Note: the PDK is modified. The flow below ran on ASAP7 with modified .lib files, in which the cells' delays, pin capacitances and power were randomly rescaled. The results are therefore not those of the original ASAP7. The other PDK files (.lef, .gds, wire RC) are unchanged.

[config.mk]
export PLATFORM = asap7
export DESIGN_NAME = uart_tx_buffered
export DESIGN_NICKNAME = d
export VERILOG_FILES = /design/src/rtl/uart_pkg.sv /design/src/rtl/uart_sync_fifo.sv /design/src/rtl/uart_tx_buffered.sv
export SDC_FILE = /design/constraint.sdc
export NUM_CORES = 1
export LEC_CHECK = 0
export BC_NLDM_LIB_FILES = /design/modified/asap7sc7p5t_AO_RVT_FF_nldm_211120.lib /design/modified/asap7sc7p5t_INVBUF_RVT_FF_nldm_220122.lib /design/modified/asap7sc7p5t_OA_RVT_FF_nldm_211120.lib /design/modified/asap7sc7p5t_SIMPLE_RVT_FF_nldm_211120.lib /design/modified/asap7sc7p5t_SEQ_RVT_FF_nldm_220123.lib
export BUFFER_PORTS_ARGS = -buffer_cell BUFx2_ASAP7_75t_R
export CAP_MARGIN = 20
export CORE_ASPECT_RATIO = 1.5
export CORE_UTILIZATION = 63
export CORNER = BC
export CTS_CLUSTER_SIZE = 20
export DETAILED_ROUTE_END_ITERATION = 6
export GPL_TIMING_DRIVEN = 0
export PLACE_DENSITY = 0.82
export SKIP_LAST_GASP = 1
export SYNTH_ARGS = -nofsm -noshare
export SYNTH_HDL_FRONTEND = slang
export SYNTH_SLANG_ARGS = --single-unit
[constraint.sdc]
# times in ps, capacitances in fF
create_clock -name CLK -period 390 [get_ports CLK]
set_input_delay 39 -clock CLK [delete_from_list [all_inputs] [get_ports CLK]]
set_output_delay 39 -clock CLK [all_outputs]
set_load 0.5 [all_outputs]
[src/rtl/uart_pkg.sv]
// Shared UART definitions: FSM state encoding, frame constants and the parity helper.
// UART_TX_PARITY_EN adds the PARITY state used by the 8E1 frame format.
package uart_pkg;

  localparam int   UART_DATA_BITS       = 8;
  localparam logic UART_IDLE_LEVEL      = 1'b1;
  localparam int   UART_CLK_PER_BIT_DEF = 5208;

  typedef enum logic [2:0] {
    ST_IDLE   = 3'd0,
    ST_START  = 3'd1,
    ST_DATA   = 3'd2,
`ifdef UART_TX_PARITY_EN
    ST_PARITY = 3'd4,
`endif
    ST_STOP   = 3'd3
  } uart_state_e;

  function automatic logic even_parity(input logic [UART_DATA_BITS-1:0] data);
    return ^data;
  endfunction

endpackage

[src/rtl/uart_sync_fifo.sv]
// Single-clock FIFO with occupancy count; pushes when full and pops when empty are ignored.
// DEPTH must be a power of two so the pointers wrap naturally.
module uart_sync_fifo #(
  parameter int WIDTH      = 8,
  parameter int DEPTH      = 16,
  parameter int ADDR_WIDTH = 4
) (
  input  logic                  clk,
  input  logic                  rst_n,
  input  logic                  push,
  input  logic                  pop,
  input  logic [WIDTH-1:0]      wdata,
  output logic [WIDTH-1:0]      rdata,
  output logic                  full,
  output logic                  empty,
  output logic [ADDR_WIDTH:0]   count
);

  localparam logic [ADDR_WIDTH:0] DEPTH_C = (ADDR_WIDTH+1)'(DEPTH);

  logic [WIDTH-1:0]      mem_r [DEPTH];
  logic [ADDR_WIDTH-1:0] wr_ptr_r;
  logic [ADDR_WIDTH-1:0] rd_ptr_r;
  logic [ADDR_WIDTH:0]   count_r;
  logic                  push_ok_s;
  logic                  pop_ok_s;

  assign full      = (count_r == DEPTH_C);
  assign empty     = (count_r == {(ADDR_WIDTH+1){1'b0}});
  assign push_ok_s = push && !full;
  assign pop_ok_s  = pop && !empty;
  assign rdata     = mem_r[rd_ptr_r];
  assign count     = count_r;

  // Storage array, written on accepted pushes only
  always_ff @(posedge clk) begin
    if (push_ok_s) begin
      mem_r[wr_ptr_r] <= wdata;
    end
  end

  // Pointers and occupancy; simultaneous push and pop leave count unchanged
  always_ff @(posedge clk or negedge rst_n) begin
    if (!rst_n) begin
      wr_ptr_r <= {ADDR_WIDTH{1'b0}};
      rd_ptr_r <= {ADDR_WIDTH{1'b0}};
      count_r  <= {(ADDR_WIDTH+1){1'b0}};
    end else begin
      if (push_ok_s) begin
        wr_ptr_r <= wr_ptr_r + ADDR_WIDTH'(1);
      end
      if (pop_ok_s) begin
        rd_ptr_r <= rd_ptr_r + ADDR_WIDTH'(1);
      end
      case ({push_ok_s, pop_ok_s})
        2'b10:   count_r <= count_r + (ADDR_WIDTH+1)'(1);
        2'b01:   count_r <= count_r - (ADDR_WIDTH+1)'(1);
        default: count_r <= count_r;
      endcase
    end
  end

endmodule

[src/rtl/uart_tx_buffered.sv]
// FIFO-buffered UART transmitter: queues bytes over valid/ready and sends 8N1 frames LSB first.
// Define UART_TX_PARITY_EN for 8E1 frames (even parity bit between data and stop).
module uart_tx_buffered
  import uart_pkg::*;
#(
  parameter int CLK_PER_BIT = UART_CLK_PER_BIT_DEF,
  parameter int FIFO_DEPTH  = 16,
  parameter int ADDR_WIDTH  = 4
) (
  input  logic                  CLK,
  input  logic                  RST_X,
  input  logic [7:0]            din,
  input  logic                  din_valid,
  output logic                  din_ready,
  output logic                  txd,
  output logic                  busy,
  output logic [ADDR_WIDTH:0]   count
);

  localparam int                  CNT_W      = $clog2(CLK_PER_BIT);
  localparam logic [CNT_W-1:0]    CNT_RELOAD = CNT_W'(CLK_PER_BIT - 1);
  localparam logic [ADDR_WIDTH:0] DEPTH_C    = (ADDR_WIDTH+1)'(FIFO_DEPTH);
  localparam logic [2:0]          LAST_BIT   = 3'(UART_DATA_BITS - 1);

  uart_state_e                state_r;
  logic [CNT_W-1:0]           bit_cnt_r;
  logic [2:0]                 bit_idx_r;
  logic [UART_DATA_BITS-1:0]  sreg_r;
  logic                       txd_r;
  logic                       din_ready_r;
  logic                       busy_r;
`ifdef UART_TX_PARITY_EN
  logic                       parity_r;
`endif

  logic [7:0]                 fifo_rdata_s;
  logic                       fifo_full_s;
  logic                       fifo_empty_s;
  logic [ADDR_WIDTH:0]        fifo_count_s;
  logic [ADDR_WIDTH:0]        count_next_s;
  logic                       bit_end_s;
  logic                       push_s;
  logic                       pop_s;
  logic                       stay_active_s;

  uart_sync_fifo #(
    .WIDTH      (UART_DATA_BITS),
    .DEPTH      (FIFO_DEPTH),
    .ADDR_WIDTH (ADDR_WIDTH)
  ) u_fifo (
    .clk   (CLK),
    .rst_n (RST_X),
    .push  (push_s),
    .pop   (pop_s),
    .wdata (din),
    .rdata (fifo_rdata_s),
    .full  (fifo_full_s),
    .empty (fifo_empty_s),
    .count (fifo_count_s)
  );

  // Handshake, pop decision and next-cycle occupancy
  always_comb begin
    bit_end_s     = (bit_cnt_r == {CNT_W{1'b0}});
    push_s        = din_valid && din_ready_r && !fifo_full_s;
    pop_s         = 1'b0;
    stay_active_s = 1'b0;
    if (state_r == ST_IDLE) begin
      pop_s = !fifo_empty_s;
    end else if ((state_r == ST_STOP) && bit_end_s) begin
      pop_s = !fifo_empty_s;
    end else begin
      stay_active_s = 1'b1;
    end
    count_next_s = fifo_count_s + (ADDR_WIDTH+1)'(push_s) - (ADDR_WIDTH+1)'(pop_s);
  end

  // Ready and busy are registered from next-cycle values so they line up with count and state
  always_ff @(posedge CLK or negedge RST_X) begin
    if (!RST_X) begin
      din_ready_r <= 1'b0;
      busy_r      <= 1'b0;
    end else begin
      din_ready_r <= (count_next_s < DEPTH_C);
      busy_r      <= stay_active_s || pop_s || (count_next_s != {(ADDR_WIDTH+1){1'b0}});
    end
  end

  // Serialiser FSM; every non-idle state lasts CLK_PER_BIT cycles via the down-counter
  always_ff @(posedge CLK or negedge RST_X) begin
    if (!RST_X) begin
      state_r   <= ST_IDLE;
      txd_r     <= UART_IDLE_LEVEL;
      bit_cnt_r <= {CNT_W{1'b0}};
      bit_idx_r <= 3'd0;
      sreg_r    <= {UART_DATA_BITS{1'b0}};
`ifdef UART_TX_PARITY_EN
      parity_r  <= 1'b0;
`endif
    end else begin
      case (state_r)
        ST_IDLE: begin
          txd_r <= UART_IDLE_LEVEL;
          if (pop_s) begin
            sreg_r    <= fifo_rdata_s;
`ifdef UART_TX_PARITY_EN
            parity_r  <= even_parity(fifo_rdata_s);
`endif
            txd_r     <= 1'b0;
            bit_cnt_r <= CNT_RELOAD;
            state_r   <= ST_START;
          end else begin
            state_r   <= ST_IDLE;
          end
        end
        ST_START: begin
          if (!bit_end_s) begin
            bit_cnt_r <= bit_cnt_r - CNT_W'(1);
          end else begin
            txd_r     <= sreg_r[0];
            sreg_r    <= sreg_r >> 1;
            bit_idx_r <= 3'd0;
            bit_cnt_r <= CNT_RELOAD;
            state_r   <= ST_DATA;
          end
        end
        ST_DATA: begin
          if (!bit_end_s) begin
            bit_cnt_r <= bit_cnt_r - CNT_W'(1);
          end else if (bit_idx_r != LAST_BIT) begin
            txd_r     <= sreg_r[0];
            sreg_r    <= sreg_r >> 1;
            bit_idx_r <= bit_idx_r + 3'd1;
            bit_cnt_r <= CNT_RELOAD;
          end else begin
            bit_cnt_r <= CNT_RELOAD;
`ifdef UART_TX_PARITY_EN
            txd_r     <= parity_r;
            state_r   <= ST_PARITY;
`else
            txd_r     <= UART_IDLE_LEVEL;
            state_r   <= ST_STOP;
`endif
          end
        end
`ifdef UART_TX_PARITY_EN
        ST_PARITY: begin
          if (!bit_end_s) begin
            bit_cnt_r <= bit_cnt_r - CNT_W'(1);
          end else begin
            txd_r     <= UART_IDLE_LEVEL;
            bit_cnt_r <= CNT_RELOAD;
            state_r   <= ST_STOP;
          end
        end
`endif
        ST_STOP: begin
          if (!bit_end_s) begin
            bit_cnt_r <= bit_cnt_r - CNT_W'(1);
          end else if (pop_s) begin
            // Next byte already queued: start bit follows the stop bit directly
            sreg_r    <= fifo_rdata_s;
`ifdef UART_TX_PARITY_EN
            parity_r  <= even_parity(fifo_rdata_s);
`endif
            txd_r     <= 1'b0;
            bit_cnt_r <= CNT_RELOAD;
            state_r   <= ST_START;
          end else begin
            txd_r     <= UART_IDLE_LEVEL;
            state_r   <= ST_IDLE;
          end
        end
        default: begin
          txd_r     <= UART_IDLE_LEVEL;
          bit_cnt_r <= {CNT_W{1'b0}};
          state_r   <= ST_IDLE;
        end
      endcase
    end
  end

  assign din_ready = din_ready_r;
  assign txd       = txd_r;
  assign busy      = busy_r;
  assign count     = fifo_count_s;

endmodule

[asap7_excerpts/config.mk]
# From asap7/config.mk (excerpt)
# The design's config.mk overrides what is set with ?=.
export DONT_USE_CELLS          = *x1p*_ASAP7* *xp*_ASAP7*
export DONT_USE_CELLS          += SDF* ICG*
export MIN_ROUTING_LAYER       ?= M2
export MIN_CLK_ROUTING_LAYER   ?= M4
export MAX_ROUTING_LAYER       ?= M7
[asap7_excerpts/tech.lef]
# From asap7/lef/asap7_tech_1x_201209.lef (excerpt)
LAYER M1
  TYPE ROUTING ;
  DIRECTION VERTICAL ;
  PITCH 0.036 ;
  WIDTH 0.018 ;
END M1
LAYER M2
  TYPE ROUTING ;
  DIRECTION HORIZONTAL ;
  WIDTH 0.018 ;
  PITCH 0.045 0.036 ;
END M2
LAYER M3
  TYPE ROUTING ;
  DIRECTION VERTICAL ;
  PITCH 0.036 ;
  WIDTH 0.018 ;
END M3
LAYER M4
  TYPE ROUTING ;
  DIRECTION HORIZONTAL ;
  PITCH 0.048 ;
  WIDTH 0.024 ;
END M4
LAYER M5
  TYPE ROUTING ;
  DIRECTION VERTICAL ;
  PITCH 0.048 ;
  WIDTH 0.024 ;
END M5
LAYER M6
  TYPE ROUTING ;
  DIRECTION HORIZONTAL ;
  PITCH 0.064 ;
  WIDTH 0.032 ;
END M6
LAYER M7
  TYPE ROUTING ;
  DIRECTION VERTICAL ;
  PITCH 0.064 ;
  WIDTH 0.032 ;
  TYPE ROUTING ;
  DIRECTION VERTICAL ;
END M7
# From asap7/lef/asap7sc7p5t_28_R_1x_220121a.lef (excerpt)
SITE asap7sc7p5t
  CLASS CORE ;
  SIZE 0.054 BY 0.270 ;
END asap7sc7p5t
[asap7_excerpts/setRC.tcl]
# From asap7/setRC.tcl (excerpt)
# Resistance in kohm and capacitance in fF, per um of wire. Final timing uses extracted values instead.
set_layer_rc -layer M2 -resistance 4.62311E-02 -capacitance 1.84542E-01
set_layer_rc -layer M3 -resistance 3.63251E-02 -capacitance 1.53955E-01
set_layer_rc -layer M4 -resistance 2.03083E-02 -capacitance 1.89434E-01
set_layer_rc -layer M5 -resistance 1.93005E-02 -capacitance 1.71593E-01
set_layer_rc -layer M6 -resistance 1.18619E-02 -capacitance 1.76146E-01
set_layer_rc -layer M7 -resistance 1.25311E-02 -capacitance 1.47030E-01
set_wire_rc -signal -resistance 3.23151E-02 -capacitance 1.73323E-01
set_wire_rc -clock -resistance 5.13971E-02 -capacitance 1.44549E-01
[asap7_excerpts/modified/cells.lib]
/* modified .lib: these are not the original PDK's values */
/* An excerpt, not the whole library; the values are the modified ones that the flow read. It holds,
   for a selection of cell families, the type with the most total area after synthesis of run 1. It
   also covers part of the worst setup path after layout of run 1. Some of that path's arcs have
   their delay table, with only the index points near the path's slews and loads. Where several
   tables fit an arc's edges, the slowest sets its delay; tables that set no delay on this path are
   left out. Further tables are examples, with their first few index points only. All files have the
   units and conditions of the first. Everything else is left out. */
/* /design/modified/asap7sc7p5t_AO_RVT_FF_nldm_211120.lib (modified) */
library (asap7sc7p5t_AO_RVT_FF_nldm_211120) {
  delay_model : table_lookup;
  capacitive_load_unit (1,ff);
  leakage_power_unit : "1pW";
  time_unit : "1ps";
  voltage_unit : "1V";
  input_threshold_pct_fall : 50;
  input_threshold_pct_rise : 50;
  nom_voltage : 0.77;
  output_threshold_pct_fall : 50;
  output_threshold_pct_rise : 50;
  slew_lower_threshold_pct_fall : 10;
  slew_lower_threshold_pct_rise : 10;
  slew_upper_threshold_pct_fall : 90;
  slew_upper_threshold_pct_rise : 90;
  lu_table_template (delay_template_7x7_x1) {
    variable_1 : input_net_transition;
    variable_2 : total_output_net_capacitance;
  }
  power_lut_template (power_template_7x7_x1) {
    variable_1 : input_transition_time;
    variable_2 : total_output_net_capacitance;
  }
  cell (AO21x1_ASAP7_75t_R) {
    area : 0.08748;
    leakage_power () {
      value : 109.08;
    }
    pin (Y) {
      direction : output;
      function : "(A1 * A2) + (B)";
      max_capacitance : 46.08;
      timing () {
        related_pin : "B";
        timing_sense : positive_unate;
        timing_type : combinational;
        when : "(!A1 * A2)";
        cell_fall (delay_template_7x7_x1) {
          index_1 ("5, 10");
          index_2 ("0.72, 1.44");
          values ( \
            "16.7842, 19.2292", \
            "18.0328, 20.4796" \
          );
        }
      }
      internal_power () {
        related_pin : "B";
        when : "(!A1 * !A2)";
        rise_power (power_template_7x7_x1) {
          index_1 ("5, 10, 20");
          index_2 ("0.72, 1.44, 2.88");
          values ( \
            "0.115844, 0.121293, 0.12602", \
            "0.110281, 0.114766, 0.119658", \
            "0.107024, 0.111089, 0.116256" \
          );
        }
      }
    }
    pin (A1) {
      direction : input;
      capacitance : 0.892812;
    }
    pin (A2) {
      direction : input;
      capacitance : 0.913209;
    }
    pin (B) {
      direction : input;
      capacitance : 0.913627;
    }
  }
}
/* /design/modified/asap7sc7p5t_INVBUF_RVT_FF_nldm_220122.lib (modified) */
library (asap7sc7p5t_INVBUF_RVT_FF_nldm_211120) {
  lu_table_template (delay_template_7x7_x1) {
    variable_1 : input_net_transition;
    variable_2 : total_output_net_capacitance;
  }
  cell (BUFx2_ASAP7_75t_R) {
    area : 0.0729;
    leakage_power () {
      value : 136.556;
    }
    pin (Y) {
      direction : output;
      function : "A";
      max_capacitance : 92.16;
      timing () {
        related_pin : "A";
        timing_sense : positive_unate;
        timing_type : combinational;
        cell_rise (delay_template_7x7_x1) {
          index_1 ("5, 10");
          index_2 ("5.76, 11.52");
          values ( \
            "15.9749, 22.4157", \
            "17.252, 23.6916" \
          );
        }
      }
    }
    pin (A) {
      direction : input;
      capacitance : 0.790548;
    }
  }
  cell (INVx1_ASAP7_75t_R) {
    area : 0.04374;
    leakage_power () {
      value : 61.9708;
    }
    pin (Y) {
      direction : output;
      function : "!A";
      max_capacitance : 46.08;
      timing () {
        related_pin : "A";
        timing_sense : negative_unate;
        timing_type : combinational;
        cell_rise (delay_template_7x7_x1) {
          index_1 ("20, 40");
          index_2 ("2.88, 5.76");
          values ( \
            "19.2892, 28.4135", \
            "25.7288, 36.7303" \
          );
        }
      }
    }
    pin (A) {
      direction : input;
      capacitance : 0.752088;
    }
  }
}
/* /design/modified/asap7sc7p5t_OA_RVT_FF_nldm_211120.lib (modified) */
library (asap7sc7p5t_OA_RVT_FF_nldm_211120) {
  lu_table_template (delay_template_7x7_x1) {
    variable_1 : input_net_transition;
    variable_2 : total_output_net_capacitance;
  }
  cell (OA211x2_ASAP7_75t_R) {
    area : 0.11664;
    leakage_power () {
      value : 132.943;
    }
    pin (Y) {
      direction : output;
      function : "(A1 * B * C) + (A2 * B * C)";
      max_capacitance : 92.16;
    }
    pin (A1) {
      direction : input;
      capacitance : 0.589871;
    }
    pin (A2) {
      direction : input;
      capacitance : 0.621757;
    }
    pin (B) {
      direction : input;
      capacitance : 0.476349;
    }
    pin (C) {
      direction : input;
      capacitance : 0.487514;
    }
  }
  cell (OA21x2_ASAP7_75t_R) {
    area : 0.10206;
    pin (Y) {
      direction : output;
      function : "(A1 * B) + (A2 * B)";
      max_capacitance : 92.16;
      timing () {
        related_pin : "A2";
        timing_sense : positive_unate;
        timing_type : combinational;
        cell_rise (delay_template_7x7_x1) {
          index_1 ("40, 80");
          index_2 ("1.44, 2.88");
          values ( \
            "23.2791, 25.9036", \
            "28.2688, 30.9367" \
          );
        }
      }
    }
    pin (A1) {
      direction : input;
      capacitance : 0.674009;
    }
    pin (A2) {
      direction : input;
      capacitance : 0.706854;
    }
    pin (B) {
      direction : input;
      capacitance : 0.69359;
    }
  }
}
/* /design/modified/asap7sc7p5t_SIMPLE_RVT_FF_nldm_211120.lib (modified) */
library (asap7sc7p5t_SIMPLE_RVT_FF_nldm_250407) {
  lu_table_template (delay_template_7x7) {
    variable_1 : input_net_transition;
    variable_2 : total_output_net_capacitance;
  }
  power_lut_template (power_template_7x7) {
    variable_1 : input_transition_time;
    variable_2 : total_output_net_capacitance;
  }
  cell (AND2x4_ASAP7_75t_R) {
    area : 0.1458;
    pin (Y) {
      direction : output;
      function : "(A * B)";
      max_capacitance : 184.32;
      timing () {
        related_pin : "A";
        timing_sense : positive_unate;
        timing_type : combinational;
        cell_rise (delay_template_7x7) {
          index_1 ("10, 20, 40");
          index_2 ("5.76, 11.52");
          values ( \
            "20.8067, 25.8979", \
            "22.8319, 27.9599", \
            "25.7543, 30.9607" \
          );
        }
      }
    }
    pin (A) {
      direction : input;
      capacitance : 1.07188;
    }
    pin (B) {
      direction : input;
      capacitance : 1.03293;
    }
  }
  cell (AND3x1_ASAP7_75t_R) {
    area : 0.08748;
    cell_leakage_power : 114.134;
    leakage_power () {
      value : 114.134;
    }
    pin (Y) {
      direction : output;
      function : "(A * B * C)";
      max_capacitance : 46.08;
    }
    pin (A) {
      direction : input;
      capacitance : 0.620656;
    }
    pin (B) {
      direction : input;
      capacitance : 0.581825;
    }
    pin (C) {
      direction : input;
      capacitance : 0.613146;
    }
  }
  cell (FAx1_ASAP7_75t_R) {
    area : 0.20412;
    cell_leakage_power : 235.597;
    leakage_power () {
      value : 235.597;
    }
    pin (CON) {
      direction : output;
      function : "(!A * !B) + (!A * !CI) + (!B * !CI)";
      max_capacitance : 46.08;
      timing () {
        related_pin : "CI";
        timing_sense : negative_unate;
        timing_type : combinational;
        when : "(A * !B)";
        cell_fall (delay_template_7x7) {
          index_1 ("10, 20, 40, 80");
          index_2 ("0.72, 1.44, 2.88");
          values ( \
            "9.95088, 12.402, 17.184", \
            "12.2762, 14.8047, 19.5998", \
            "15.4054, 18.7386, 24.3747", \
            "19.3638, 23.6921, 31.1198" \
          );
        }
      }
    }
    pin (SN) {
      direction : output;
      function : "(A * B * !CI) + (A * !B * CI) + (!A * B * CI) + (!A * !B * !CI)";
      max_capacitance : 46.08;
    }
    pin (A) {
      direction : input;
      capacitance : 2.77886;
    }
    pin (B) {
      direction : input;
      capacitance : 3.04909;
    }
    pin (CI) {
      direction : input;
      capacitance : 2.24575;
    }
  }
  cell (NAND2x1_ASAP7_75t_R) {
    area : 0.08748;
    cell_leakage_power : 88.3576;
    leakage_power () {
      value : 88.3576;
    }
    pin (Y) {
      direction : output;
      function : "(!A) + (!B)";
      max_capacitance : 46.08;
      timing () {
        related_pin : "A";
        timing_sense : negative_unate;
        timing_type : combinational;
        cell_rise (delay_template_7x7) {
          index_1 ("5, 10, 20");
          index_2 ("0.72, 1.44");
          values ( \
            "6.1264, 7.70819", \
            "7.42124, 9.01248", \
            "9.7125, 11.6058" \
          );
        }
      }
    }
    pin (A) {
      direction : input;
      capacitance : 1.26241;
    }
    pin (B) {
      direction : input;
      capacitance : 1.26424;
    }
  }
  cell (NOR2x1_ASAP7_75t_R) {
    area : 0.08748;
    cell_leakage_power : 62.3871;
    leakage_power () {
      value : 62.3871;
    }
    pin (Y) {
      direction : output;
      function : "(!A * !B)";
      max_capacitance : 46.08;
      timing () {
        related_pin : "A";
        timing_sense : negative_unate;
        timing_type : combinational;
        cell_rise (delay_template_7x7) {
          index_1 ("5, 10");
          index_2 ("0.72, 1.44");
          values ( \
            "7.48223, 9.5654", \
            "8.8262, 10.9759" \
          );
        }
      }
      internal_power () {
        related_pin : "B";
        rise_power (power_template_7x7) {
          index_1 ("5, 10");
          index_2 ("0.72, 1.44");
          values ( \
            "0.54781, 0.56047", \
            "0.533735, 0.544234" \
          );
        }
      }
    }
    pin (A) {
      direction : input;
      capacitance : 1.14391;
    }
    pin (B) {
      direction : input;
      capacitance : 1.1594;
    }
  }
  cell (OR3x1_ASAP7_75t_R) {
    area : 0.08748;
    cell_leakage_power : 121.587;
    leakage_power () {
      value : 121.587;
    }
    pin (Y) {
      direction : output;
      function : "(A) + (B) + (C)";
      max_capacitance : 46.08;
      timing () {
        related_pin : "A";
        timing_sense : positive_unate;
        timing_type : combinational;
        cell_rise (delay_template_7x7) {
          index_1 ("5, 10");
          index_2 ("0.72, 1.44, 2.88");
          values ( \
            "9.68596, 11.7041, 15.4868", \
            "11.0504, 13.0711, 16.8611" \
          );
        }
      }
    }
    pin (A) {
      direction : input;
      capacitance : 0.712528;
    }
    pin (B) {
      direction : input;
      capacitance : 0.668374;
    }
    pin (C) {
      direction : input;
      capacitance : 0.704432;
    }
  }
  cell (TIEHIx1_ASAP7_75t_R) {
    area : 0.04374;
    cell_leakage_power : 1.23673;
    leakage_power () {
      value : 1.23673;
    }
    pin (H) {
      direction : output;
      function : "1";
    }
  }
  cell (XNOR2x2_ASAP7_75t_R) {
    area : 0.16038;
    cell_leakage_power : 333.428;
    leakage_power () {
      value : 333.428;
    }
    pin (Y) {
      direction : output;
      function : "(A * B) + (!A * !B)";
      max_capacitance : 92.16;
      timing () {
        related_pin : "B";
        timing_sense : non_unate;
        timing_type : combinational;
        cell_rise (delay_template_7x7) {
          index_1 ("10, 20");
          index_2 ("1.44, 2.88");
          values ( \
            "18.7033, 20.6521", \
            "20.9688, 22.9164" \
          );
        }
      }
    }
    pin (A) {
      direction : input;
      capacitance : 1.23375;
    }
    pin (B) {
      direction : input;
      capacitance : 1.15635;
    }
  }
}
/* /design/modified/asap7sc7p5t_SEQ_RVT_FF_nldm_220123.lib (modified) */
library (asap7sc7p5t_SEQ_RVT_FF_nldm_220123) {
  lu_table_template (delay_template_7x7) {
    variable_1 : input_net_transition;
    variable_2 : total_output_net_capacitance;
  }
  power_lut_template (passive_power_template_7x1) {
    variable_1 : input_transition_time;
  }
  cell (DFFASRHQNx1_ASAP7_75t_R) {
    area : 0.37908;
    pin (QN) {
      direction : output;
      function : "IQN";
      max_capacitance : 46.08;
      timing () {
        related_pin : "CLK";
        timing_sense : non_unate;
        timing_type : rising_edge;
        cell_rise (delay_template_7x7) {
          index_1 ("5, 10, 20");
          index_2 ("2.88, 5.76, 11.52, 23.04");
          values ( \
            "42.1379, 50.9449, 65.9262, 93.9393", \
            "43.5284, 52.3336, 67.3486, 95.3016", \
            "45.9924, 54.8003, 69.8096, 97.7631" \
          );
        }
      }
    }
    pin (CLK) {
      direction : input;
      capacitance : 0.583656;
    }
    pin (D) {
      direction : input;
      capacitance : 0.723178;
    }
    pin (RESETN) {
      direction : input;
      capacitance : 0.931374;
    }
    pin (SETN) {
      direction : input;
      capacitance : 1.35077;
    }
    ff (IQN,IQNN) {
      clear : "!SETN";
      clocked_on : "CLK";
      next_state : "!D";
      preset : "!RESETN";
    }
  }
  cell (DFFHQNx1_ASAP7_75t_R) {
    area : 0.2916;
    leakage_power () {
      value : 324.001;
    }
    pin (QN) {
      direction : output;
      function : "IQN";
      max_capacitance : 46.08;
    }
    pin (CLK) {
      direction : input;
      capacitance : 0.605532;
      internal_power () {
        when : "(!D * !QN)";
        fall_power (passive_power_template_7x1) {
          index_1 ("5, 10, 20");
          values ( \
            "0.693441, 0.687844, 0.682862" \
          );
        }
      }
    }
    pin (D) {
      direction : input;
      capacitance : 0.720766;
    }
    ff (IQN,IQNN) {
      clocked_on : "CLK";
      next_state : "!D";
    }
  }
}
The following results are with the modified .lib, not the original.
# --- Use of the excerpt's cells after synthesis of run 1 ---
synth_cells_by_type:
  columns: ["cell", "n", "area_um2"]
  rows:
  - ["DFFHQNx1", 128, 37.325]
  - ["DFFASRHQNx1", 42, 15.921]
  - ["AO21x1", 144, 12.597]
  - ["NOR2x1", 142, 12.422]
  - ["OA211x2", 66, 7.698]
  - ["NAND2x1", 75, 6.561]
  - ["INVx1", 93, 4.068]
  - ["BUFx2", 53, 3.864]
  - ["OR3x1", 32, 2.799]
  - ["AND3x1", 30, 2.624]
  - ["XNOR2x2", 12, 1.925]
  - ["OA21x2", 12, 1.225]
  - ["FAx1", 2, 0.408]
  - ["AND2x4", 1, 0.146]
  - ["TIEHIx1", 1, 0.044]
  - ["types not in the excerpt (25)", 94, 10.789]
  - ["all cells", 927, 120.416]

# --- Cell delays on the worst setup path of the routed design of run 1 ---
# With extracted wires. A load is pins plus wire; the timer also models wire resistance, so a delay can differ from the table's value at that load.
layout_launch:
  path_kind: "register to register"
  launch_clk_at_ps: 59.2
layout_arcs:
  columns: ["cell", "pins", "edges", "wire_delay_in_ps", "input_transition_ps", "load_cap_fF", "cell_delay_ps"]
  rows:
  - ["DFFASRHQNx1", "CLK -> QN", "rise -> rise", 0.0, 11.6, 7.67, 57.2]
  - ["AND3x4", "A -> Y", "rise -> rise", 1.2, 51.5, 6.37, 37.4]
  - ["AND5x1", "B -> Y", "rise -> rise", 1.6, 20.8, 4.83, 48.0]
  - ["OA21x2", "A2 -> Y", "rise -> rise", 0.9, 43.5, 0.81, 22.6]
  - ["BUFx2", "A -> Y", "rise -> rise", 0.0, 7.7, 11.00, 21.9]
  - ["AND2x4", "A -> Y", "rise -> rise", 1.4, 31.2, 7.05, 25.4]
  - ["FAx1", "CI -> CON", "rise -> fall", 0.6, 18.0, 1.51, 14.5]
  - ["INVx1", "A -> Y", "fall -> rise", 0.1, 23.7, 3.17, 21.4]
  - ["FAx1", "CI -> CON", "rise -> fall", 0.2, 28.9, 1.95, 18.3]
  - ["AND3x1", "A -> Y", "fall -> fall", 0.1, 25.6, 1.07, 19.0]
  - ["AO21x1", "B -> Y", "fall -> fall", 0.1, 9.7, 1.14, 19.3]
  - ["XNOR2x2", "B -> Y", "fall -> rise", 0.1, 10.5, 0.82, 18.0]
layout_path_end:
  arrival_time_ps: 388.4
  t_required_ps: 437.3
  path_slack_ps: 48.8

The following results are with the modified .lib, not the original.
==> impl_results.md, run 1 <==
- Outcome: complete, but fails checks
- Failing checks: hold timing
- Core Region: about 190 um^2
- Area of the multi-input gates: 58.1 um^2
- Worst Hold Class: input pin to asynchronous set/reset pin
- Adder-Cell Fraction of Synth Area: 0.00339
- Simple-gate share of the synthesized area: 0.248
- Power Total: ~1.1 mW
- Largest area contributor in the netlist: DFFHQNx1
- Final worst setup slack: a little under 50 ps
- Reg2Reg Setup Slack: a little under 50 ps
- Setup violators final: 0
- Hold slack final: -2.81 ps
- Largest net degree at the start of global routing: 43
- Ys Warns: 1
- Clk sink count: 170
- I/O pin total: 19
- CTS clk-pin slew, worst paths: around 12 ps
- Routed wire per std cell: around 2.2 um
- Synth async-reset ratio: 0.247
- RSZ-0062 raised after global routing: false
- Power per Cell Area: a little under 9000 nW/um^2
- CP Capture Type: register
- Minimum clock period: roughly 340 ps
- Xor/xnor share of the synthesized area: 0.0173
- CTS H-tree depth: 4
- Mapped Area: 120 um^2
- MaxCap Viol Count: 0
- Crit path DAT: a little under 400 ps
- DIE AREA: 252 um^2
- Worst Setup SP: bit_cnt_r[0]
- Post-synth top area share: 0.310
- Row Count: 62
- Gr ovfl total: 0
- Post-DP HPWL: 1.84 mm
- Main flop type after synthesis: DFFHQNx1
- Worst R2R Start: bit_cnt_r[0]
- Final nets: a little over 1000
- Clock tree buffer depth: 2
- Share of cells above drive strength 1: 0.233
- Clock skew: between 4 and 5 ps
- Fillers: around 1100
- Remaining antenna violation count after routing: 0
- Leak: 139 nW
- Pre-CTS setup slack: 52.6 ps
- Worst slew margin: 0.523
- Layout Utilization: 0.703
- Worst skew pair latency: approximately 60 ps
- Compound-gate portion of the synthesized area: 0.214
- Post-route DRC: 0
- Actual slew at the worst max-slew pin: about 150 ps
- Hold violation total from the final report: 2
- Cells after Synth: a little over 900
- Placed cell areas: between 100 and 150 um^2
- Setup TNS: 0 ps
- Hold_buf cts: 0
- Worst path required time: about 440 ps
- Area growth from synthesis to layout: 9.76%
- Routed WL: about 2.5 mm
- Max Fclk: ~2900 MHz
- Cells on worst reg2reg path: 11
- Vias in the first global route: approximately 7400
- Clock root cell: BUFx4
- CTS buffer count: 17
- VDD IR max: about 0.0054 V
- Commonest non-fill, non-tap cell in the layout: AO21x1
- Drt pass-1 iters: 4
- Top cells by area, synth: DFFHQNx1 (31%), DFFASRHQNx1 (13%), AO21x1 (10%), NOR2x1 (10%), OA211x2 (6.4%)
- Crit start category: register
- Die Span Y: about 19 um
- Crit Path Class: register to register
- Slew Limit Fails: 0
- TritonCTS clock tree: built
- Total GRT Usage: 0.125
- Routability cong.: 0.586
- 1st-iter DRT viols: 217
- Resize count post-CTS: 0
- Via count: ~8200
- Via density per instance: roughly 7.2
- Sequential area share after synthesis: 0.442
- Final instance area: approximately 130 um^2
- Synth unique cells: 40
- Port bufs: 18
- Die W: 13.3 um
- Largest family of logic cells by synthesized area: simple AND/OR/NAND/NOR gates
- Initial Utilization: 0.640
- Most frequent cells in the layout: AO21x1 (144), NOR2x1 (142), DFFHQNx1 (128), INVx1 (96), NAND2x1 (75)
- Post-CTS setup buffers: 0
- Antenna Cells: 0
- Flops & latches, synth: 170
- Crit-path max FO: 9
- First-pass GRT wire length: between 3 and 4 mm
- Mean Syn Cell Area: approximately 0.13 um^2
- Register Area: between 50 and 60 um^2
- Crit share post-route: 0.875
- FF-to-FF End: u_fifo.count[3]
## power breakdown
group / total (mW) / internal, mW / switching, mW
clock network: 0.499 / 0.215 / 0.284
logic: 0.0484 / 0.0137 / 0.0345
registers: 0.600 / 0.590 / 0.00905
total: 1.15 / 0.819 / 0.327
## worst max-delay path, stage by stage (launching register included)
cell         delay, ps
DFFASRHQNx1         57
AND3x4              37
AND5x1              48
OA21x2              23
BUFx2               22
AND2x4              25
FAx1                15
INVx1               21
FAx1                18
AND3x1              19
AO21x1              19
XNOR2x2             18
## registers in the layout, indices dropped and copies added (netlist names)
signal,flops
bit_cnt_r,13
sreg_r,8
u_fifo.mem_r,128
din_ready,1
u_fifo.rd_ptr_r,4
u_fifo.count,5
txd,1
state_r,2
bit_idx_r,3
u_fifo.wr_ptr_r,4
busy,1
## metrics by stage
| stage | hold slack (ps) | std cells |
|---|---|---|
| after detailed placement | 37.4 | 1110 |
| after global routing | 1.33 | 1141 |
| after floorplan | 15.5 | 968 |
| final | -2.81 | 1141 |
| after global placement | 36.9 | 1110 |
| after CTS | 0.457 | 1141 |
## logic make-up (layout without fill, tap and decap cells)
logic type,Yosys count,after routing
compound gates,255,255
other cells,1,42
simple gates,330,330
flops,170,170
fa+ha+maj,2,2
buf+inv,156,205
xor+xnor,13,13
## worst max-delay path by stage
stage	depth (start not counted)	endpoint
after detailed placement	11	u_fifo.count[3]
final	11	u_fifo.count[3]
after floorplan	11	u_fifo.count[3]
after CTS	11	u_fifo.count[3]
after global placement	11	u_fifo.count[3]
after global routing	11	u_fifo.count[3]
## layout make-up
| type | instances | area share |
|---|---|---|
| Timing Repair Buffer | 18 | 0.00993 |
| Sequential cell | 170 | 0.403 |
| Clock buffer | 23 | 0.0343 |
| Multi-Input combinational cell | 600 | 0.440 |
| Tie cell | 42 | 0.0139 |
| Clock inverter | 8 | 0.00375 |
| Tap cell | 124 | 0.0274 |
| Buffer | 62 | 0.0370 |
| Inverter | 94 | 0.0312 |
## synthesized netlist by cell type (2+ instances only)
library cell and count:
AO21x1 144, NOR2x1 142, DFFHQNx1 128, INVx1 93, NAND2x1 75, OA211x2 66
BUFx2 53, DFFASRHQNx1 42, OR3x1 32, AND3x1 30, AND2x2 19, OA21x2 12
XNOR2x2 12, OAI21x1 10, AOI21x1 8, OR2x2 8, BUFx3 7, AND4x1 6
OR4x1 6, OAI22x1 4, AO22x1 3, NOR3x1 3, AND4x2 2, AND5x1 2
AO22x2 2, AO32x1 2, FAx1 2, OA33x2 2
## layer usage
layer | vias to the layer above | track usage | wire length [um]
M1 | 3190 | - | -
M2 | 4485 | 0.243 | 802
M3 | 435 | 0.284 | 1410
M4 | 67 | 0.0267 | 208
M5 | 2 | 0.0498 | 122
M6 | 0 | 0 | 0
M7 | - | 0 | 0
Note: power is estimated with default switching activity, not from simulation.
==> run 2: changes to the inputs <==
--- a/config.mk
+++ b/config.mk
@@ -9,12 +9,12 @@
 export BUFFER_PORTS_ARGS = -buffer_cell BUFx2_ASAP7_75t_R
 export CAP_MARGIN = 20
 export CORE_ASPECT_RATIO = 1.5
-export CORE_UTILIZATION = 63
+export CORE_UTILIZATION = 67
 export CORNER = BC
 export CTS_CLUSTER_SIZE = 20
 export DETAILED_ROUTE_END_ITERATION = 6
 export GPL_TIMING_DRIVEN = 0
-export PLACE_DENSITY = 0.82
+export PLACE_DENSITY = 0.87
 export SKIP_LAST_GASP = 1
 export SYNTH_ARGS = -nofsm -noshare
 export SYNTH_HDL_FRONTEND = slang
==> constraint.sdc (replaced) <==
# times in ps, capacitances in fF
create_clock -name CLK -period 420 [get_ports CLK]
set_input_delay 42 -clock CLK [delete_from_list [all_inputs] [get_ports CLK]]
set_output_delay 42 -clock CLK [all_outputs]
set_load 0.5 [all_outputs]
The following results are with the modified .lib, not the original.
==> impl_results.md, run 2 (synthesis gave the netlist of run 1 again) <==
- Clock root cell: BUFx4
- Crit start category: register
- Slowest cell on the critical path: DFFASRHQNx1
- Outcome: complete, no violations
- Gr ovfl total: 0 (unchanged)
- Crit path DAT: 385 ps (-4 ps)
- Die Span Y: 18.4 um (-2.7%)
- CTS H-tree depth: 4 (unchanged)
- Worst skew pair latency: 61 ps (+2 ps)
- Routed wire length on M3: 1.46 mm (+3.5%)
- CTS clk-pin slew, worst paths: 12 ps (about the same)
- Setup TNS: 0 ps (unchanged)
- Resize count post-CTS: 0 (unchanged)
- Max Fclk: 2940 MHz (+0.18%)
- Routed length on M2: 789 um (-1.6%)
- Biggest register: u_fifo.mem_r
- Largest regs: u_fifo.mem_r (128), bit_cnt_r (13), sreg_r (8)
- Most frequent cells in the layout: AO21x1 (144), NOR2x1 (142), DFFHQNx1 (128), INVx1 (93), NAND2x1 (75)
- Vias in the first global route: 7680 (+3.9%)
- Post-route DRC: 0 (unchanged)
- Hold violation total from the final report: 0 (-2)
- Initial Utilization: 0.681 (+0.0410)
- Area of the multi-input gates: 58.1 um^2 (unchanged)
- TritonCTS clock tree: built
- Port bufs: 18 (unchanged)
- Layout Utilization: 0.761 (+0.0577)
- MaxCap Viol Count: 0 (unchanged)
- Area growth from synthesis to layout: 11.6%
- Final instance area: 134 um^2 (+1.7%)
- Fillers: 847 (-22%)
- DIE AREA: 238 um^2 (-5.2%)
- Cells along the critical path: AND5x2 > AND5x1 > OA21x2 > BUFx2 > AND2x4 > FAx1 > INVx1 > FAx1 > AND3x1 > AO21x1 > XNOR2x2
- RSZ-0062 raised after global routing: false
- Largest net degree at the start of global routing: 43 (unchanged)
- Crit share post-route: 0.811 (-0.0640)
- WP buf/inv: 2 (unchanged)
- Crit-path max FO: 9 (unchanged)
- Worst slew margin: 0.559 (+0.0365)
- Routed wire per std cell: 2.23 um (about the same)
- Remaining antenna violation count after routing: 0 (unchanged)
- Actual slew at the worst max-slew pin: 141 ps (-11.7 ps)
- VDD IR max: 0.00494 V (-8.0%)
- Drt pass-1 iters: 4 (unchanged)
- Worst path required time: 464 ps (+27 ps)
- CP Capture Type: register
- Minimum clock period: 341 ps (-0.620 ps)
- Clock skew: 6.44 ps (+1.74 ps)
- Cell family contributing the most delay on the critical path: simple AND/OR/NAND/NOR gates
- Leak: 141 nW (+0.99%)
- Setup violators final: 0 (unchanged)
- First-pass GRT wire length: 3.89 mm (+1.0%)
- Register Area: 53.2 um^2 (unchanged)
- Row Count: 60 (-3.2%)
- Clock tree buffer depth: 2 (unchanged)
- 1st-iter DRT viols: 176 (-19%)
- Die W: 12.9 um (-2.6%)
- Antenna Cells: 0 (unchanged)
- Post-CTS setup buffers: 0 (unchanged)
- Share of cells above drive strength 1: 0.237 (+0.00370)
- Core Region: 177 um^2 (-6.0%)
- Placed cell areas: 127 um^2 (about the same)
- Routed wl M4: 225 um (+8.2%)
- Worst Hold Class: input pin to asynchronous set/reset pin
- Slew Limit Fails: 0 (unchanged)
- I/O pin total: 19 (unchanged)
- Via count: 8390 (+2.6%)
- Final nets: 1018 (unchanged)
- Commonest non-fill, non-tap cell in the layout: AO21x1
- Power Total: 1.14 mW (-1.0%)
- Routability cong.: 0.619 (+5.6%)
- Hold_buf cts: 0 (unchanged)
- Crit Path Class: register to register
- Most used cell, CP: FAx1
- Via density per instance: 7.37 (+2.9%)
- CTS buffer count: 17 (unchanged)
- Max incr delay on CP: 51 ps (-6 ps)
- Power per Cell Area: 8440 nW/um^2 (-2.7%)
- Max reg flops: 128 (unchanged)
- Total GRT Usage: 0.130 (+0.00587)
- Post-DP HPWL: 1.79 mm (-2.5%)
- Routed WL: 2.54 mm (-0.35%)
- Clk sink count: 170 (unchanged)
-- run 2: cell types whose count changed in the layout (fill, tap and decap cells not counted), moves of 2 or more --
cell / before / now
CKINVDCx8: 0 / 2
INVx1: 96 / 93
CKINVDCx6p67: 0 / 5
INVx3: 3 / 1
-- run 2: where the power goes --
group	internal (mW)	leakage, nW	switching (mW)	total [mW]
Clock	0.201	8.68	0.334	0.535
Combinational	0.0128	86.8	0.0321	0.0450
Sequential	0.547	45.3	0.00838	0.555
-- run 2: per-stage QoR --
stage	hold slack, ps	setup WS (ps)	instances
after global placement	36.6	85.5	1106
after CTS	5.22	81.4	1138
after floorplan	18.5	104	968
final	1.92	79.4	1138
after global routing	3.97	71.8	1138
after detailed placement	37.6	84.5	1106
-- run 2: worst paths after layout --
kind                                from                  end  slack [ps]  cells past startpoint
max in group asynchronous          RST_X                  txd         367                      1
min in group CLK                  din[0]  u_fifo.mem_r[11][0]           3                      2
setup / recovery            bit_cnt_r[3]      u_fifo.count[3]          79                     11
setup reg to reg            bit_cnt_r[3]      u_fifo.count[3]          79                     11
hold / removal                     RST_X         bit_idx_r[1]           2                      1
hold reg to reg            bit_cnt_r[12]        bit_cnt_r[12]          38                      1
-- run 2: routing by layer --
metal,vias up,track usage,share of wire
M7,-,0,0
M6,0,0,0
M5,2,0.0295,0.024
M4,61,0.0231,0.089
M3,551,0.310,0.58
M2,4585,0.262,0.31
M1,3191,-,-
-- run 2: area by class of cell --
class                      count  share of cell area
multi-input combinational    600               0.432
sequential                   170               0.396
buffer                        62              0.0363
inverter                      94              0.0307
clock buffer                  18              0.0283
clock inverter                14              0.0267
tap                          120              0.0260
tie                           42              0.0137
timing repair buffer          18             0.00976
-- run 2: worst reg2reg max path, stage by stage, from the launching register on --
cell and delay, ps:
DFFASRHQNx1 51, AND5x2 42, AND5x1 48, OA21x2 23, BUFx2 23, AND2x4 27
FAx1 15, INVx1 21, FAx1 19, AND3x1 19, AO21x1 20, XNOR2x2 18
==> run 3: changes to the inputs <==
--- a/config.mk
+++ b/config.mk
@@ -9,12 +9,12 @@
 export BUFFER_PORTS_ARGS = -buffer_cell BUFx2_ASAP7_75t_R
 export CAP_MARGIN = 20
 export CORE_ASPECT_RATIO = 1.5
-export CORE_UTILIZATION = 67
+export CORE_UTILIZATION = 63
 export CORNER = BC
 export CTS_CLUSTER_SIZE = 20
 export DETAILED_ROUTE_END_ITERATION = 6
 export GPL_TIMING_DRIVEN = 0
-export PLACE_DENSITY = 0.87
+export PLACE_DENSITY = 0.82
 export SKIP_LAST_GASP = 1
 export SYNTH_ARGS = -nofsm -noshare
 export SYNTH_HDL_FRONTEND = slang
==> constraint.sdc (replaced) <==
# times in ps, capacitances in fF
create_clock -name CLK -period 340 [get_ports CLK]
set_input_delay 34 -clock CLK [delete_from_list [all_inputs] [get_ports CLK]]
set_output_delay 34 -clock CLK [all_outputs]
set_load 0.5 [all_outputs]
The following results are with the modified .lib, not the original.
==> impl_results.md, run 3 (synthesis gave the netlist of run 1 again) <==
- Port bufs: 18 (unchanged)
- Core Region: 188 um^2 (+6.4%)
- Outcome: complete, no violations
- Hold slack final: 2.89 ps (+0.971 ps)
- Crit share post-route: 0.985 (+0.174)
- Routability cong.: 0.586 (-5.3%)
- Via count: 8269 (-1.4%)
- Largest net degree at the start of global routing: 43 (unchanged)
- Share of cells above drive strength 1: 0.245 (+0.00818)
- Reg2Reg Setup Slack: 5 ps (-74 ps)
- Slew Limit Fails: 0 (unchanged)
- Crit path DAT: 380 ps (-5 ps)
- Die W: 13.3 um (+2.6%)
- Commonest non-fill, non-tap cell in the layout: AO21x1
- Power per Cell Area: 9880 nW/um^2 (+17%)
- Total GRT Usage: 0.125 (-0.00543)
- Via density per instance: 7.15 (-3.1%)
- Clock root cell: BUFx4
- Setup violators final: 0 (unchanged)
- Post-DP HPWL: 1.84 mm (+2.5%)
- Initial Utilization: 0.640 (-0.0410)
- Clk sink count: 170 (unchanged)
- I/O pin total: 19 (unchanged)
- MaxCap Viol Count: 0 (unchanged)
- VDD IR max: 0.00617 V (+25%)
- Worst skew pair latency: 59 ps (-2 ps)
- CTS H-tree depth: 4 (unchanged)
- Clock skew: 4.57 ps (-1.88 ps)
- Worst slew margin: 0.528 (-0.0307)
- Crit-path max FO: 9 (unchanged)
- CP Capture Type: register
- Finished Layout Cells: 1157 (+1.7%)
- Row Count: 62 (+3.3%)
- Minimum clock period: 335 ps (-5.78 ps)
- Placed cell areas: 127 um^2 (about the same)
- Drt pass-1 iters: 4 (unchanged)
- CTS clk-pin slew, worst paths: 11 ps (-2 ps)
- Worst Setup SP: bit_cnt_r[4]
- Cells on worst reg2reg path: 11 (unchanged)
- Routed WL: 2.57 mm (+1.3%)
- Final instance area: 133 um^2 (-0.73%)
- RSZ-0062 raised after global routing: false
- Clock tree buffer depth: 2 (unchanged)
- Worst R2R Start: bit_cnt_r[4]
- Gr ovfl total: 0 (unchanged)
- FF-to-FF End: u_fifo.count[3]
- Max reg flops: 128 (unchanged)
- DIE AREA: 252 um^2 (+5.5%)
- Vias in the first global route: 7417 (-3.4%)
- Leak: 141 nW (+0.33%)
- Most frequent cells in the layout: AO21x1 (144), NOR2x1 (142), DFFHQNx1 (128), INVx1 (96), BUFx2 (81)
- 1st-iter DRT viols: 188 (+6.8%)
- Worst Hold Class: input pin to asynchronous set/reset pin
- Placed insts: 1110 (+0.36%)
- CTS buffer count: 17 (unchanged)
- Setup TNS: 0 ps (unchanged)
- Worst path required time: 385 ps (-79 ps)
- TritonCTS clock tree: built
- Final worst setup slack: 5.21 ps (-74.2 ps)
- Routed wire per std cell: 2.22 um (-0.32%)
- Remaining antenna violation count after routing: 0 (unchanged)
- Crit Path Class: register to register
- Crit start category: register
- Largest regs: u_fifo.mem_r (128), bit_cnt_r (13), sreg_r (8)
- Actual slew at the worst max-slew pin: 151 ps (+9.82 ps)
- Post-route DRC: 0 (unchanged)
- Hold violation total from the final report: 0 (unchanged)
- First-pass GRT wire length: 3.87 mm (-0.59%)
- Biggest register: u_fifo.mem_r
- Max Fclk: 2990 MHz (+1.7%)
- Die Span Y: 18.9 um (+2.8%)
- Area growth from synthesis to layout: 10.8%
- Pre-CTS setup slack: 2.59 ps (-81.9 ps)
- Final nets: 1034 (+1.6%)
- Antenna Cells: 0 (unchanged)
- End of the critical path: u_fifo.count[3]
-- run 3: where the power goes --
group          internal [mW]  total [mW]  leakage (nW)  switching [mW]
logic                 0.0169      0.0573          88.6          0.0403
clock network          0.247       0.573          7.30           0.326
registers              0.677       0.688          45.3          0.0103
total                  0.941        1.32           141           0.377
-- run 3: timing repair --
action                     4_1_cts  5_1_grt
setup buffers                    0        7
hold buffers                     8        1
hold endpoints to repair        42        4
resized for setup                0        0
setup endpoints to repair        0        1
-- run 3: area by class of cell --
class / instances / area (um^2)
repair buffers: 34 / 2.58
plain buffers: 62 / 4.88
multi-input cells: 600 / 58.1
well taps: 124 / 3.62
clock buffers: 23 / 4.53
fillers: 1079 / 54.6
tie cells: 42 / 1.84
inverters: 94 / 4.13
clock inverters: 8 / 0.496
flip-flops and latches: 170 / 53.2
-- run 3: metal layers --
| layer | GRT usage | wire [um] | part of all wire |
|---|---|---|---|
| M3 | 0.285 | 1430 | 0.55 |
| M7 | 0 | 0 | 0 |
| M4 | 0.0265 | 217 | 0.084 |
| M2 | 0.244 | 807 | 0.31 |
| M6 | 0 | 0 | 0 |
| M5 | 0.0500 | 122 | 0.047 |
-- run 3: through the flow --
stage	util	total power [mW]
finish	0.710	1.32
global route	0.710	1.34
CTS	0.706	1.32
detailed placement	0.676	0.763
global placement	0.676	0.763
floorplan	-	0.744
-- run 3: worst max-delay path: stages (launching register included) --
cell and delay (ps):
DFFASRHQNx1 47, AND5x2 40, AND5x1 49, OA21x2 23, BUFx2 22, AND2x4 25, FAx1 15, INVx1 21
FAx1 18, AND3x1 19, AO21x1 19, XNOR2x2 18
-- run 3: worst min-delay path by stage --
stage                  start       endpoint  cells after the start
5_1_grt                RST_X   bit_idx_r[1]                      2
3_5_place_dp   bit_cnt_r[12]  bit_cnt_r[12]                      1
4_1_cts                RST_X   bit_idx_r[1]                      1
2_1_floorplan          RST_X            txd                      0
3_3_place_gp   bit_cnt_r[12]  bit_cnt_r[12]                      1
6_report               RST_X   bit_idx_r[1]                      2
